## src/rtl/clk_div_bank_if.sv

```systemverilog
// clk_div_bank_if: control and output bundle for the clock-enable divider bank
interface clk_div_bank_if #(
  parameter int N_CH  = 2,
  parameter int CNT_W = 24,
  parameter int CH_W  = 1
);
  logic [N_CH-1:0]  ch_en;
  logic             sync_clr;
  logic             wr_en;
  logic [CH_W-1:0]  wr_ch;
  logic [CNT_W-1:0] wr_data;
  logic [N_CH-1:0]  clk_out;
  logic [N_CH-1:0]  tick;
  modport master (output ch_en, sync_clr, wr_en, wr_ch, wr_data, input clk_out, tick);
  modport slave  (input ch_en, sync_clr, wr_en, wr_ch, wr_data, output clk_out, tick);
endinterface

```

## src/rtl/clk_div_bank.sv

```systemverilog
// clk_div_bank: bank of programmable 50% duty clock-enable dividers with rising-edge strobes
module clk_div_bank #(
  parameter int N_CH  = 2,
  parameter int CNT_W = 24,
  parameter int CH_W  = 1,
  parameter logic [N_CH*CNT_W-1:0] INIT_DIV = {24'd12499999, 24'd1}
)(
  input logic           CLK_NX,
  input logic           reset_n,
  clk_div_bank_if.slave bus
);
  logic [CNT_W-1:0] cnt_q [N_CH];
  logic [CNT_W-1:0] cnt_d [N_CH];
  logic [CNT_W-1:0] div_q [N_CH];
  logic [CNT_W-1:0] div_d [N_CH];
  logic [N_CH-1:0]  out_q, out_d, tick_q, tick_d;
  logic [N_CH-1:0]  hit, run, wrap;
  assign bus.clk_out = out_q;
  assign bus.tick    = tick_q;
  // Next state: sync_clr, a write or a disable clears the channel; a write still loads div under sync_clr
  always_comb begin
    for (int i = 0; i < N_CH; i++) begin
      hit[i]    = bus.wr_en && bus.wr_ch == CH_W'(i);
      run[i]    = bus.ch_en[i] && !bus.sync_clr && !hit[i];
      wrap[i]   = cnt_q[i] >= div_q[i];
      div_d[i]  = hit[i] ? bus.wr_data : div_q[i];
      cnt_d[i]  = run[i] && !wrap[i] ? cnt_q[i] + CNT_W'(1) : '0;
      out_d[i]  = run[i] && (out_q[i] ^ wrap[i]);
      tick_d[i] = run[i] && wrap[i] && !out_q[i];
    end
  end
  // State registers; reset restores the INIT_DIV divisors with every output low
  always_ff @(posedge CLK_NX or negedge reset_n) begin
    if (!reset_n) begin
      for (int i = 0; i < N_CH; i++) begin
        cnt_q[i] <= '0;
        div_q[i] <= INIT_DIV[i*CNT_W +: CNT_W];
      end
      out_q  <= '0;
      tick_q <= '0;
    end else begin
      cnt_q  <= cnt_d;
      div_q  <= div_d;
      out_q  <= out_d;
      tick_q <= tick_d;
    end
  end
endmodule

```

## src/flat_wrapper.sv

```systemverilog
// flat-port wrapper written by rule: the top's interface ports become plain ports
module clk_div_bank_flat 
#(
  parameter int N_CH  = 2,
  parameter int CNT_W = 24,
  parameter int CH_W  = 1,
  parameter logic [N_CH*CNT_W-1:0] INIT_DIV = {24'd12499999, 24'd1}
)
  (CLK_NX, reset_n, bus_ch_en, bus_sync_clr, bus_wr_en, bus_wr_ch, bus_wr_data, bus_clk_out, bus_tick);
  clk_div_bank_if #(.N_CH(N_CH), .CNT_W(CNT_W), .CH_W(CH_W)) bus_i ();
  input logic CLK_NX;
  input logic reset_n;
  input wire logic [$bits(bus_i.ch_en)-1:0] bus_ch_en;
  input wire logic [$bits(bus_i.sync_clr)-1:0] bus_sync_clr;
  input wire logic [$bits(bus_i.wr_en)-1:0] bus_wr_en;
  input wire logic [$bits(bus_i.wr_ch)-1:0] bus_wr_ch;
  input wire logic [$bits(bus_i.wr_data)-1:0] bus_wr_data;
  output wire logic [$bits(bus_i.clk_out)-1:0] bus_clk_out;
  output wire logic [$bits(bus_i.tick)-1:0] bus_tick;
  assign bus_i.ch_en = bus_ch_en;
  assign bus_i.sync_clr = bus_sync_clr;
  assign bus_i.wr_en = bus_wr_en;
  assign bus_i.wr_ch = bus_wr_ch;
  assign bus_i.wr_data = bus_wr_data;
  assign bus_clk_out = bus_i.clk_out;
  assign bus_tick = bus_i.tick;
  clk_div_bank #(.N_CH(N_CH), .CNT_W(CNT_W), .CH_W(CH_W), .INIT_DIV(INIT_DIV)) u_core (.CLK_NX(CLK_NX), .reset_n(reset_n), .bus(bus_i));
endmodule
```

## config.mk

```make
export PLATFORM = asap7
export DESIGN_NAME = clk_div_bank_flat
export DESIGN_NICKNAME = d
export VERILOG_FILES = /design/src/rtl/clk_div_bank_if.sv /design/src/rtl/clk_div_bank.sv /design/src/flat_wrapper.sv
export SDC_FILE = /design/constraint.sdc
export NUM_CORES = 1
export LEC_CHECK = 0
export BUFFER_PORTS_ARGS = -buffer_cell BUFx4_ASAP7_75t_R
export CORE_ASPECT_RATIO = 1.2
export CORE_MARGIN = 1
export CORE_UTILIZATION = 30
export CORNER = WC
export DETAILED_ROUTE_END_ITERATION = 10
export SLEW_MARGIN = 5
export SYNTH_ARGS = -nofsm -noshare
export SYNTH_HDL_FRONTEND = slang
export SYNTH_SLANG_ARGS = --single-unit
export TNS_END_PERCENT = 5
```

## constraint.sdc

```tcl
# times in ps, capacitances in fF
create_clock -name CLK_NX -period 900 [get_ports CLK_NX]
set_input_delay 180 -clock CLK_NX [delete_from_list [all_inputs] [get_ports CLK_NX]]
set_output_delay 180 -clock CLK_NX [all_outputs]
set_load 0.5 [all_outputs]
```

==> results.rst, run 1 <==
.. list-table::
   :header-rows: 1

   * - Metric
     - Value
   * - Top-level I/O count
     - 35
   * - Outcome
     - finished, final reports clean
   * - Sw Share
     - 34.6%
   * - Ratio of routed vias to standard cells
     - 6.35
   * - Clock latency on the worst-skew pair
     - 102 ps
   * - Time the worst path needs with I/O delays and setup
     - slightly above 700 ps
   * - RSZ-0062 raised after global routing
     - false
   * - Leading cell types by total area after synthesis
     - DFFASRHQNx1_ASAP7_75t_R 47%, AND3x1_ASAP7_75t_R 7.2%, XNOR2x2_ASAP7_75t_R 6.9%
   * - Min-delay src
     - u_core.div_q[0]
   * - Maximum VDD drop
     - 0.000643 V
   * - Total negative slack
     - 0 ps
   * - Estimated wirelength of the detail-placed design
     - 1090 µm
   * - R2R setup slack
     - 179 ps
   * - Cell occurring most often along the worst timing path
     - OR5x2_ASAP7_75t_R
   * - Sequential power share
     - 46.3%
   * - Class of the most critical setup path
     - flip-flop to flip-flop
   * - Maximum net fanout on the critical path
     - 7
   * - Slew at the pin closest to its max-slew limit
     - 268 ps
   * - GRT Residual Overflow
     - 0
   * - Clock Root Buffer
     - BUFx4_ASAP7_75t_R
   * - Max Clock Skew
     - between 9 and 10 ps
   * - Tot Pwr
     - 0.177 mW
   * - # hold bufs at CTS
     - 0
   * - Portion of the post-synthesis area used by sequential elements
     - 46.9%
   * - Hold crit path type
     - flip-flop to flip-flop
   * - Cts repair resizes
     - 0
   * - Total vias in the final route
     - 5180
   * - Pin count of the biggest net entering global routing
     - 57
   * - Part of the cycle the worst path needs
     - 80.1%
   * - Post-synthesis instance area
     - ~80 µm²
   * - Tightest slew margin relative to the limit
     - 16.2%
   * - First drt pass iteration count
     - 2
   * - YS warnings
     - 1
   * - Share of async-settable or async-resettable flops after synthesis
     - 100%
   * - Worst hold path cell count
     - 2
   * - Area delta synth->final
     - 16.2%
   * - Leading register cell type out of synthesis
     - DFFASRHQNx1_ASAP7_75t_R
   * - Internal power consumption
     - 0.115 mW
   * - Initial detailed-routing violation count
     - around 100
   * - Via count of the first global-routing pass
     - 4771
   * - CTS tree
     - done
   * - Number of buffer and inverter instances along the worst setup path
     - 0
   * - Critical Path AT
     - 796 ps
   * - Sinks on the clock net
     - 100
   * - Die Y-Extent
     - between 15 and 20 µm
   * - CP required
     - 975 ps
   * - Synth unique cells
     - 38
   * - Clk pin slew, worst setup/hold paths
     - 47 ps
   * - Leading post-synthesis cells by instance count
     - 100 x DFFASRHQNx1_ASAP7_75t_R, 67 x AND3x1_ASAP7_75t_R, 67 x INVx1_ASAP7_75t_R
   * - # Max-Cap Violations
     - 0
   * - Die footprint
     - 340 µm²
   * - Global-route wire length before repair
     - approximately 2300 µm
   * - Synthesized netlist cell count
     - 548
   * - Cell type contributing the most total cell area after synthesis
     - DFFASRHQNx1_ASAP7_75t_R
   * - Last weighted congestion value of the routability-driven placer
     - 0.532
   * - Kind of cell adding the most delay to the critical path
     - simple AND/OR/NAND/NOR gates
   * - Average footprint of a synthesized cell
     - 0.148 µm²
   * - Library cell contributing the largest single delay on the critical path
     - DFFASRHQNx1_ASAP7_75t_R
   * - Fraction of final layout cells with drive strength greater than 1
     - between 20% and 30%
   * - Crit. End Element
     - flip-flop
   * - Cell depth of the worst flop-to-flop path
     - 7
   * - Antenna Nets Post-Route
     - 0
   * - Rows
     - 66
   * - Overall routed net length
     - 1440 µm
   * - H-Tree Depth
     - 3
   * - Count of antenna diodes in the layout
     - 0
   * - Starting utilization of the core area
     - 30.3%
   * - CTS buffer count
     - 9
   * - DRC violation count after routing
     - 0
   * - Max frequency
     - 1390 MHz
   * - Beginning of the worst register-to-register path
     - u_core.cnt_q[25]
   * - Slew Viols, Final
     - 0
   * - Total GRT Usage
     - around 5.3%
   * - CORE AREA
     - 267 µm²
   * - Nets@finish
     - 710
   * - Cell-by-cell trace of the critical path
     - OR5x2 > OR4x2 > OR5x2 > OR5x2 > OR5x1 > XNOR2x1 > AND2x4
   * - CP max stage delay
     - 127 ps
   * - Relative contribution of the clock network to total power
     - 33.6%
   * - Setup bufs post-CTS
     - 0
   * - Final setup violating endpoints
     - 0
   * - Static Leakage
     - 880 nW
   * - Port Buffers
     - 34
   * - Final number of hold-violating endpoints
     - 0
   * - Net switching power of the design
     - a little over 0.06 mW
   * - Fraction of post-synthesis cell area in the top cell type by area
     - 46.9%
   * - Reg2reg end
     - u_core.cnt_q[46]
   * - Routed wire per std cell
     - 1.77 µm
   * - Flop and latch count out of synthesis
     - 100
   * - Maximum buffer depth of the clock tree
     - 2
   * - Portion of total power attributed to combinational logic
     - between 20% and 30%
   * - Startpoint type of the worst setup path
     - flip-flop
   * - Most numerous cell in the Yosys netlist
     - DFFASRHQNx1_ASAP7_75t_R
   * - Die Span X
     - ~17 µm
   * - Total power divided by cell area
     - 1890 nW/µm²
   * - Destination of the worst hold path
     - u_core.div_q[0]
[layout make-up]
| cell class | instances | area, µm² |
|---|---|---|
| Tap cell | 132 | 3.85 |
| Multi-Input combinational cell | 363 | 38.7 |
| Sequential cell | 100 | 37.9 |
| Fill cell | 1304 | 173 |
| Clock inverter | 6 | 1.27 |
| Clock buffer | 10 | 1.09 |
| Tie cell | 100 | 4.37 |
| Inverter | 67 | 2.93 |
| Timing Repair Buffer | 38 | 3.81 |
[per-layer routing]
layer | routed length [µm] | vias up | share of wire (%) | track usage, %
M3 | 757 | 149 | 52 | 10.8
M1 | - | 2040 | - | -
M2 | 562 | 2945 | 39 | 11.9
M5 | 58 | 0 | 4.0 | 2.06
M4 | 63 | 46 | 4.4 | 1.12
M6 | 0 | 0 | 0 | 0
M7 | 0 | - | 0 | 0
[power by group through the flow]
stage / clock network [mW] / logic, mW / registers, mW
floorplan: 0 / 0.0283 / 0.0834
global placement: 0 / 0.0356 / 0.0843
detailed placement: 0 / 0.0358 / 0.0842
CTS: 0.0608 / 0.0359 / 0.0821
global route: 0.0640 / 0.0379 / 0.0827
finish: 0.0596 / 0.0356 / 0.0821
[registers in the layout, indices dropped and copies added, names as in the netlist]
name	cells
u_core.div_q	48
u_core.cnt_q	48
u_core.bus.tick	2
u_core.bus.clk_out	2
[cells by family (layout without fill, tap and decap cells)]
group                      count (synthesis)  in the layout  share of synthesized area, %
AOI/OAI and AO/OA                        119            119                          16.2
xor gates and xnor gates                  44             44                          8.74
adders and majority gates                  6              6                         0.973
buffers and inverters                     84            121                          5.21
DFF                                      100            100                          46.9
other                                      1            100                        0.0541
and+or+nand+nor                          194            194                          22.0
[metrics by stage]
step | util (%) | hold WS, ps | std cells | instance area, µm² | setup slack, ps
2_1_floorplan | - | 98.9 | 647 | 85.2 | 213
3_3_place_gp | 34.4 | 102 | 800 | 91.6 | 190
3_5_place_dp | 34.4 | 102 | 800 | 91.6 | 185
4_1_cts | 35.2 | 102 | 816 | 93.9 | 179
5_1_grt | 35.2 | 105 | 816 | 93.9 | 165
6_report | 35.2 | 101 | 816 | 93.9 | 179
[worst reg2reg max path: stages, from the launching register on]
cell	delay (ps)
DFFASRHQNx1_ASAP7_75t_R	127
OR5x2_ASAP7_75t_R	108
OR4x2_ASAP7_75t_R	88
OR5x2_ASAP7_75t_R	104
OR5x2_ASAP7_75t_R	110
OR5x1_ASAP7_75t_R	99
XNOR2x1_ASAP7_75t_R	27
AND2x4_ASAP7_75t_R	31
[placed cells by master, fill, tap and decap left out, types with 2 or more instances in the layout]
cell / n
AO221x1_ASAP7_75t_R: 3
CKINVDCx5p33_ASAP7_75t_R: 3
AOI22x1_ASAP7_75t_R: 4
MAJx2_ASAP7_75t_R: 6
OR4x1_ASAP7_75t_R: 5
NOR2x1_ASAP7_75t_R: 23
XNOR2x2_ASAP7_75t_R: 35
OA211x2_ASAP7_75t_R: 14
AOI21x1_ASAP7_75t_R: 2
AND3x1_ASAP7_75t_R: 67
OR5x2_ASAP7_75t_R: 3
OA21x2_ASAP7_75t_R: 7
DFFASRHQNx1_ASAP7_75t_R: 100
OA22x2_ASAP7_75t_R: 3
OR5x1_ASAP7_75t_R: 3
OR2x2_ASAP7_75t_R: 6
OAI21x1_ASAP7_75t_R: 13
TIEHIx1_ASAP7_75t_R: 100
BUFx2_ASAP7_75t_R: 3
NAND2x1_ASAP7_75t_R: 30
OAI22x1_ASAP7_75t_R: 3
OR2x4_ASAP7_75t_R: 4
INVx5_ASAP7_75t_R: 3
AND2x2_ASAP7_75t_R: 19
BUFx4_ASAP7_75t_R: 43
AO22x1_ASAP7_75t_R: 12
OR3x1_ASAP7_75t_R: 17
XOR2x2_ASAP7_75t_R: 8
AND4x1_ASAP7_75t_R: 13
AO21x1_ASAP7_75t_R: 54
INVx1_ASAP7_75t_R: 67
[how the worst max path moves through the flow]
stage / startpoint / end / cells after the start
finish: u_core.cnt_q[25] / u_core.cnt_q[46] / 7
CTS: u_core.cnt_q[25] / u_core.cnt_q[46] / 7
global route: u_core.cnt_q[25] / u_core.cnt_q[47] / 7
floorplan: u_core.cnt_q[25] / u_core.cnt_q[46] / 7
global placement: u_core.cnt_q[25] / u_core.cnt_q[46] / 7
detailed placement: u_core.cnt_q[25] / u_core.cnt_q[47] / 7
Power figures use the tool's default switching activity.
==> run 2: changes to the inputs <==
clock period = 730 ps   (was 900 ps; I/O delays follow)
==> run 2 against run 1 <==
  * Clock power grew 17%
  * Combinational power grew 24%
  * Clock-buffer cell count grew 2
  * Worst setup slack got worse by 140 ps
  * Hold slack worse by 28 ps
  * Largest cell class unchanged
  * Largest power group unchanged
==> results.rst, run 2 (synthesized netlist as in run 1, its figures left out) <==
.. list-table::
   :header-rows: 1

   * - Metric
     - Value
   * - Setup bufs post-CTS
     - 0
   * - Count of antenna diodes in the layout
     - 0
   * - Last weighted congestion value of the routability-driven placer
     - 0.534
   * - Cts repair resizes
     - 0
   * - # hold bufs at CTS
     - 0
   * - Total vias in the final route
     - 5205
   * - Estimated wirelength of the detail-placed design
     - 1120 µm
   * - Final setup violating endpoints
     - 0
   * - Rows
     - 66
   * - Global-route wire length before repair
     - 2370 µm
   * - First drt pass iteration count
     - 4
   * - CP required
     - 804 ps
   * - Cell depth of the worst flop-to-flop path
     - 7
   * - R2R setup slack
     - 36 ps
   * - Part of the cycle the worst path needs
     - between 90% and 100%
   * - Slew at the pin closest to its max-slew limit
     - around 270 ps
   * - Initial detailed-routing violation count
     - between 150 and 200
   * - Crit. End Element
     - flip-flop
   * - Largest registers
     - u_core.cnt_q (48), u_core.div_q (48)
   * - Beginning of the worst register-to-register path
     - u_core.cnt_q[28]
   * - Die Y-Extent
     - 20.0 µm
   * - # Max-Cap Violations
     - 0
   * - Routed wire per std cell
     - 1.74 µm
   * - GRT Residual Overflow
     - 0
   * - Startpoint type of the worst setup path
     - flip-flop
   * - RSZ-0062 raised after global routing
     - false
   * - Max frequency
     - between 1000 and 1500 MHz
   * - Total negative slack
     - 0 ps
   * - Clock latency on the worst-skew pair
     - 99 ps
   * - Pin count of the biggest net entering global routing
     - 46
   * - Hold crit path type
     - primary input to async pin
   * - Top-level I/O count
     - 35
   * - Fraction of final layout cells with drive strength greater than 1
     - 24.9%
   * - Maximum net fanout on the critical path
     - 7
   * - Clock Root Buffer
     - BUFx4_ASAP7_75t_R
   * - Most frequent cells in the layout
     - 100 x DFFASRHQNx1_ASAP7_75t_R, 100 x TIEHIx1_ASAP7_75t_R, 67 x INVx1_ASAP7_75t_R, 67 x AND3x1_ASAP7_75t_R, 54 x AO21x1_ASAP7_75t_R
   * - CTS buffer count
     - 9
   * - Total GRT Usage
     - 5.41%
   * - Ratio of routed vias to standard cells
     - 6.32
   * - Starting utilization of the core area
     - 30.3%
   * - H-Tree Depth
     - 3
   * - Clk pin slew, worst setup/hold paths
     - around 45 ps
   * - Sinks on the clock net
     - 100
   * - Reg2reg end
     - u_core.cnt_q[46]
   * - Die Span X
     - 17.0 µm
   * - Slew Viols, Final
     - 0
   * - Static Leakage
     - 892 nW
   * - Fin Hold WS
     - 72.8 ps
   * - DRC violation count after routing
     - 0
   * - Area delta synth->final
     - 16.0%
   * - CORE AREA
     - 267 µm²
   * - Overall routed net length
     - 1440 µm
   * - Via count of the first global-routing pass
     - 4918
   * - Final number of hold-violating endpoints
     - 0
   * - Time the worst path needs with I/O delays and setup
     - 694 ps
   * - CTS tree
     - done
   * - Max Clock Skew
     - 8.01 ps
   * - Port Buffers
     - 34
   * - Maximum VDD drop
     - around 0.00070 V
   * - Total power divided by cell area
     - 2290 nW/µm²
   * - Class of the most critical setup path
     - flip-flop to flip-flop
   * - Critical Path AT
     - about 770 ps
   * - Outcome
     - finished, final reports clean
   * - Tightest slew margin relative to the limit
     - 16.3%
   * - Nets@finish
     - a little over 700
   * - Antenna Nets Post-Route
     - 0
   * - Die footprint
     - between 300 and 400 µm²
   * - Maximum buffer depth of the clock tree
     - 2
## run 2: changes by cell type in the layout (fill, tap and decap cells not counted), sizes merged
cell,before,now
INV,70,71
BUF,48,58
CKINVDC,3,0
## run 2: power by group
part           internal [mW]  total (mW)  switching, mW
Clock                 0.0260      0.0695         0.0435
Sequential            0.0936       0.101        0.00722
Combinational         0.0227      0.0442         0.0208
Total                  0.142       0.215         0.0716
## run 2: layout make-up
| type | count | area [µm²] |
|---|---|---|
| Timing Repair Buffer | 46 | 4.43 |
| Multi-Input combinational cell | 363 | 38.7 |
| Fill cell | 1335 | 173 |
| Clock buffer | 12 | 1.24 |
| Sequential cell | 100 | 37.9 |
| Tap cell | 132 | 3.85 |
| Inverter | 67 | 2.93 |
| Tie cell | 100 | 4.37 |
| Clock inverter | 4 | 0.408 |
## run 2: layer usage
layer	track usage, %	wire, µm
M2	11.9	560
M4	1.00	63
M7	0	0
M5	2.21	63
M3	11.2	749
M6	0	0
## run 2: how the worst max path moves through the flow
stage | start | end | slack (ps)
floorplan | u_core.cnt_q[25] | u_core.cnt_q[46] | 43
CTS | u_core.cnt_q[28] | u_core.cnt_q[46] | 34
global route | u_core.cnt_q[28] | u_core.cnt_q[46] | 25
finish | u_core.cnt_q[28] | u_core.cnt_q[46] | 36
global placement | u_core.cnt_q[28] | u_core.cnt_q[46] | 45
detailed placement | u_core.cnt_q[28] | u_core.cnt_q[47] | 42
## run 2: through the flow
| step | std cells | util (%) | instance area, µm² | setup WS, ps | power, mW |
|---|---|---|---|---|---|
| finish | 824 | 35.2 | 93.9 | 35.7 | 0.215 |
| global route | 824 | 35.2 | 93.9 | 25.4 | 0.224 |
| CTS | 824 | 35.2 | 93.9 | 34.4 | 0.217 |
| detailed placement | 808 | 34.6 | 92.2 | 42.0 | 0.148 |
| global placement | 808 | 34.6 | 92.2 | 44.8 | 0.148 |
| floorplan | 647 | - | 85.2 | 43.1 | 0.138 |
## run 2: critical path, stage by stage (launching register included)
cell and delay, ps:
DFFASRHQNx1_ASAP7_75t_R 117, OR5x2_ASAP7_75t_R 96, OR4x2_ASAP7_75t_R 87, OR5x2_ASAP7_75t_R 103
OR5x2_ASAP7_75t_R 109, OR5x1_ASAP7_75t_R 97, XNOR2x1_ASAP7_75t_R 27, AND2x4_ASAP7_75t_R 31
==> run 3: changes to the inputs <==
ABC_AREA = 1   (was unset)
MAX_ROUTING_LAYER = M5   (was unset)
==> run 3 against run 2 <==
  * Final cell count grew 12%
  * Total power grew 6.2%
  * Routed wire length grew 4.9%
  * Non-clock buffer count shrank 6
  * Worst setup slack gained 130 ps
  * Sequential power grew 4%
  * Final area grew 14%
  * Sequential share of layout area shrank 4.9 points
  * Critical path depth grew 4
  * Largest power group unchanged
  * Via count grew 2.5%
  * Fmax grew 23%
  * Combinational power grew 14%
==> results.rst, run 3 <==
.. list-table::
   :header-rows: 1

   * - Metric
     - Value
   * - Outcome
     - finished, final reports clean
   * - Total GRT Usage
     - 6.56%
   * - Startpoint type of the worst setup path
     - flip-flop
   * - # hold bufs at CTS
     - 0
   * - Most frequent cells in the layout
     - 100 x DFFASRHQNx1_ASAP7_75t_R, 100 x TIEHIx1_ASAP7_75t_R, 82 x INVx1_ASAP7_75t_R, 82 x NOR2x1_ASAP7_75t_R, 72 x NAND2x1_ASAP7_75t_R
   * - Share of async-settable or async-resettable flops after synthesis
     - between 90% and 100%
   * - M4 routed WL
     - roughly 48 µm
   * - Beginning of the worst register-to-register path
     - u_core.cnt_q[41]
   * - Wire length on M2
     - 604 µm
   * - Ratio of routed vias to standard cells
     - between 5 and 6
   * - Post-Layout Cell Count
     - 925
   * - Internal power consumption
     - 0.148 mW
   * - Area used by multi-input combinational logic
     - 50.7 µm²
   * - Leading register cell type out of synthesis
     - DFFASRHQNx1_ASAP7_75t_R
   * - Clock latency on the worst-skew pair
     - 100 ps
   * - Largest registers
     - u_core.cnt_q (48), u_core.div_q (48)
   * - Last weighted congestion value of the routability-driven placer
     - 0.588
   * - Sequential power share
     - 46.0%
   * - Final setup violating endpoints
     - 0
   * - Relative contribution of the clock network to total power
     - 31.9%
   * - Maximum net fanout on the critical path
     - 20
   * - Leading post-synthesis cells by instance count
     - 100 x DFFASRHQNx1_ASAP7_75t_R, 82 x INVx1_ASAP7_75t_R, 82 x NOR2x1_ASAP7_75t_R
   * - Slew at the pin closest to its max-slew limit
     - about 240 ps
   * - Class of the most critical setup path
     - flip-flop to flip-flop
   * - Placed cell count
     - 909
   * - CP max stage delay
     - around 130 ps
   * - Flop and latch count out of synthesis
     - 100
   * - Global-route wire length before repair
     - around 2500 µm
   * - Kind of cell adding the most delay to the critical path
     - simple AND/OR/NAND/NOR gates
   * - Cell occurring most often along the worst timing path
     - NOR2x1_ASAP7_75t_R
   * - DRC violation count after routing
     - 0
   * - Die Span X
     - roughly 18 µm
   * - Slew Viols, Final
     - 0
   * - Total vias in the final route
     - 5335
   * - Synth unique cells
     - 34
   * - Cell-by-cell trace of the critical path
     - INVx2 > NOR2x2 > NOR2x1 > NAND2x1 > NOR2x1 > NAND2x2 > NOR2x1 > OAI21x1 > NAND3x2 > BUFx3 > NOR2x2
   * - Area delta synth->final
     - 13.2%
   * - Rows
     - 71
   * - Net switching power of the design
     - 0.0787 mW
   * - Final number of hold-violating endpoints
     - 0
   * - Routed wire per std cell
     - 1.63 µm
   * - Post-synthesis instance area
     - 94.3 µm²
   * - Portion of the post-synthesis area used by sequential elements
     - 40.2%
   * - Nets@finish
     - 809
   * - Die footprint
     - about 400 µm²
   * - Time the worst path needs with I/O delays and setup
     - 563 ps
   * - Number of buffer and inverter instances along the worst setup path
     - 2
   * - First drt pass iteration count
     - 3
   * - YS warnings
     - 1
   * - Design area
     - between 100 and 150 µm²
   * - Maximum buffer depth of the clock tree
     - 2
   * - Cell type contributing the most total cell area after synthesis
     - DFFASRHQNx1_ASAP7_75t_R
   * - Tightest slew margin relative to the limit
     - 24.3%
   * - Average footprint of a synthesized cell
     - 0.147 µm²
   * - Cts repair resizes
     - 0
   * - Fraction of post-synthesis cell area in the top cell type by area
     - between 40% and 50%
   * - Starting utilization of the core area
     - 30.5%
   * - Sw Share
     - 34.5%
   * - # Max-Cap Violations
     - 0
   * - Sequential cell area in the final layout
     - ~38 µm²
   * - RSZ-0062 raised after global routing
     - false
   * - Total power divided by cell area
     - 2140 nW/µm²
   * - Hold crit path type
     - primary input to async pin
   * - Sinks on the clock net
     - 100
   * - Overall routed net length
     - 1510 µm
   * - Post-placement setup slack
     - 135 ps
   * - Fraction of the core area covered by cells at the end of the flow
     - 34.5%
   * - CORE AREA
     - between 300 and 400 µm²
   * - Leading cell types by total area after synthesis
     - DFFASRHQNx1_ASAP7_75t_R 40%, XOR2x2_ASAP7_75t_R 8.7%, NOR2x1_ASAP7_75t_R 7.6%
   * - Static Leakage
     - 1010 nW
   * - Die Y-Extent
     - roughly 21 µm
   * - CP required
     - around 800 ps
   * - Count of antenna diodes in the layout
     - 0
   * - Clock Root Buffer
     - BUFx4_ASAP7_75t_R
   * - Cell Area, Placed
     - 105 µm²
   * - Synthesized netlist cell count
     - roughly 640
   * - Setup slack of the critical path after layout
     - 167 ps
   * - CTS buffer count
     - 9
   * - Part of the cycle the worst path needs
     - 77.1%
   * - Top-level I/O count
     - 35
   * - Cell depth of the worst flop-to-flop path
     - 11
   * - H-Tree Depth
     - 3
   * - Pin count of the biggest net entering global routing
     - 56
   * - Via count of the first global-routing pass
     - 5062
   * - GRT Residual Overflow
     - 0
   * - Max Clock Skew
     - 8.48 ps
   * - Count of fill cells added during filler insertion
     - 1500
   * - Most numerous cell in the Yosys netlist
     - DFFASRHQNx1_ASAP7_75t_R
   * - Portion of total power attributed to combinational logic
     - 22.1%
   * - Maximum VDD drop
     - approximately 0.00075 V
   * - R2R setup slack
     - ~170 ps
   * - Total negative slack
     - 0 ps
   * - Initial detailed-routing violation count
     - 108
   * - CTS tree
     - done
   * - Port Buffers
     - 34
   * - Estimated wirelength of the detail-placed design
     - approximately 1200 µm
   * - Fraction of final layout cells with drive strength greater than 1
     - about a quarter
   * - Max frequency
     - 1780 MHz
   * - Antenna Nets Post-Route
     - 0
   * - Routed length on M3
     - 793 µm
   * - Critical Path AT
     - ~650 ps
   * - Reg2reg end
     - u_core.cnt_q[26]
   * - Library cell contributing the largest single delay on the critical path
     - DFFASRHQNx1_ASAP7_75t_R
   * - Setup bufs post-CTS
     - 0
   * - Crit. End Element
     - flip-flop
   * - Clk pin slew, worst setup/hold paths
     - 45 ps
## run 3: per-layer routing
| layer | vias to the layer above | track usage (%) | part of all wire (%) |
|---|---|---|---|
| M7 | - | - | 0 |
| M6 | 0 | - | 0 |
| M5 | 0 | 1.88 | 4.1 |
| M2 | 3014 | 11.1 | 40 |
| M1 | 2157 | - | - |
| M3 | 121 | 10.6 | 53 |
| M4 | 43 | 0.996 | 3.2 |
## run 3: cells by family after synthesis
| group | after synthesis | synth area share (%) |
|---|---|---|
| and+or+nand+nor | 261 | 29.4 |
| AOI/OAI and AO/OA | 109 | 12.3 |
| buffers and inverters | 101 | 6.04 |
| DFF | 100 | 40.2 |
| xor gates and xnor gates | 67 | 11.5 |
| adders and majority gates | 4 | 0.556 |
| other | 1 | 0.0464 |
## run 3: layout make-up
| cell class | instances | share of cell area (%) |
|---|---|---|
| inverters | 86 | 3.58 |
| tie cells | 100 | 4.10 |
| clock buffers | 12 | 1.31 |
| clock inverters | 4 | 0.341 |
| repair buffers | 40 | 3.80 |
| flip-flops and latches | 100 | 35.5 |
| well taps | 142 | 3.88 |
| multi-input cells | 441 | 47.5 |
## run 3: how the worst max path moves through the flow
stage          depth (start not counted)               endpoint  slack (ps)              from
2_1_floorplan                          7  u_core.bus.clk_out[1]         255         bus_wr_en
3_3_place_gp                           7       u_core.cnt_q[22]         139         bus_wr_en
3_5_place_dp                           7       u_core.cnt_q[22]         135         bus_wr_en
4_1_cts                                8       u_core.cnt_q[14]         163  u_core.cnt_q[22]
5_1_grt                               11       u_core.cnt_q[25]         137  u_core.cnt_q[41]
6_report                              11       u_core.cnt_q[26]         167  u_core.cnt_q[41]
## run 3: per-stage QoR
step	power (mW)	hold slack [ps]
2_1_floorplan	0.149	83.2
3_3_place_gp	0.158	91.2
3_5_place_dp	0.158	93.6
4_1_cts	0.231	79.0
5_1_grt	0.238	73.1
6_report	0.228	78.7
## run 3: power groups by stage
stage	sequential (mW)	clock (mW)	combinational, mW
2_1_floorplan	0.106	0	0.0423
3_3_place_gp	0.108	0	0.0504
3_5_place_dp	0.108	0	0.0508
4_1_cts	0.105	0.0751	0.0509
5_1_grt	0.106	0.0787	0.0534
6_report	0.105	0.0728	0.0505
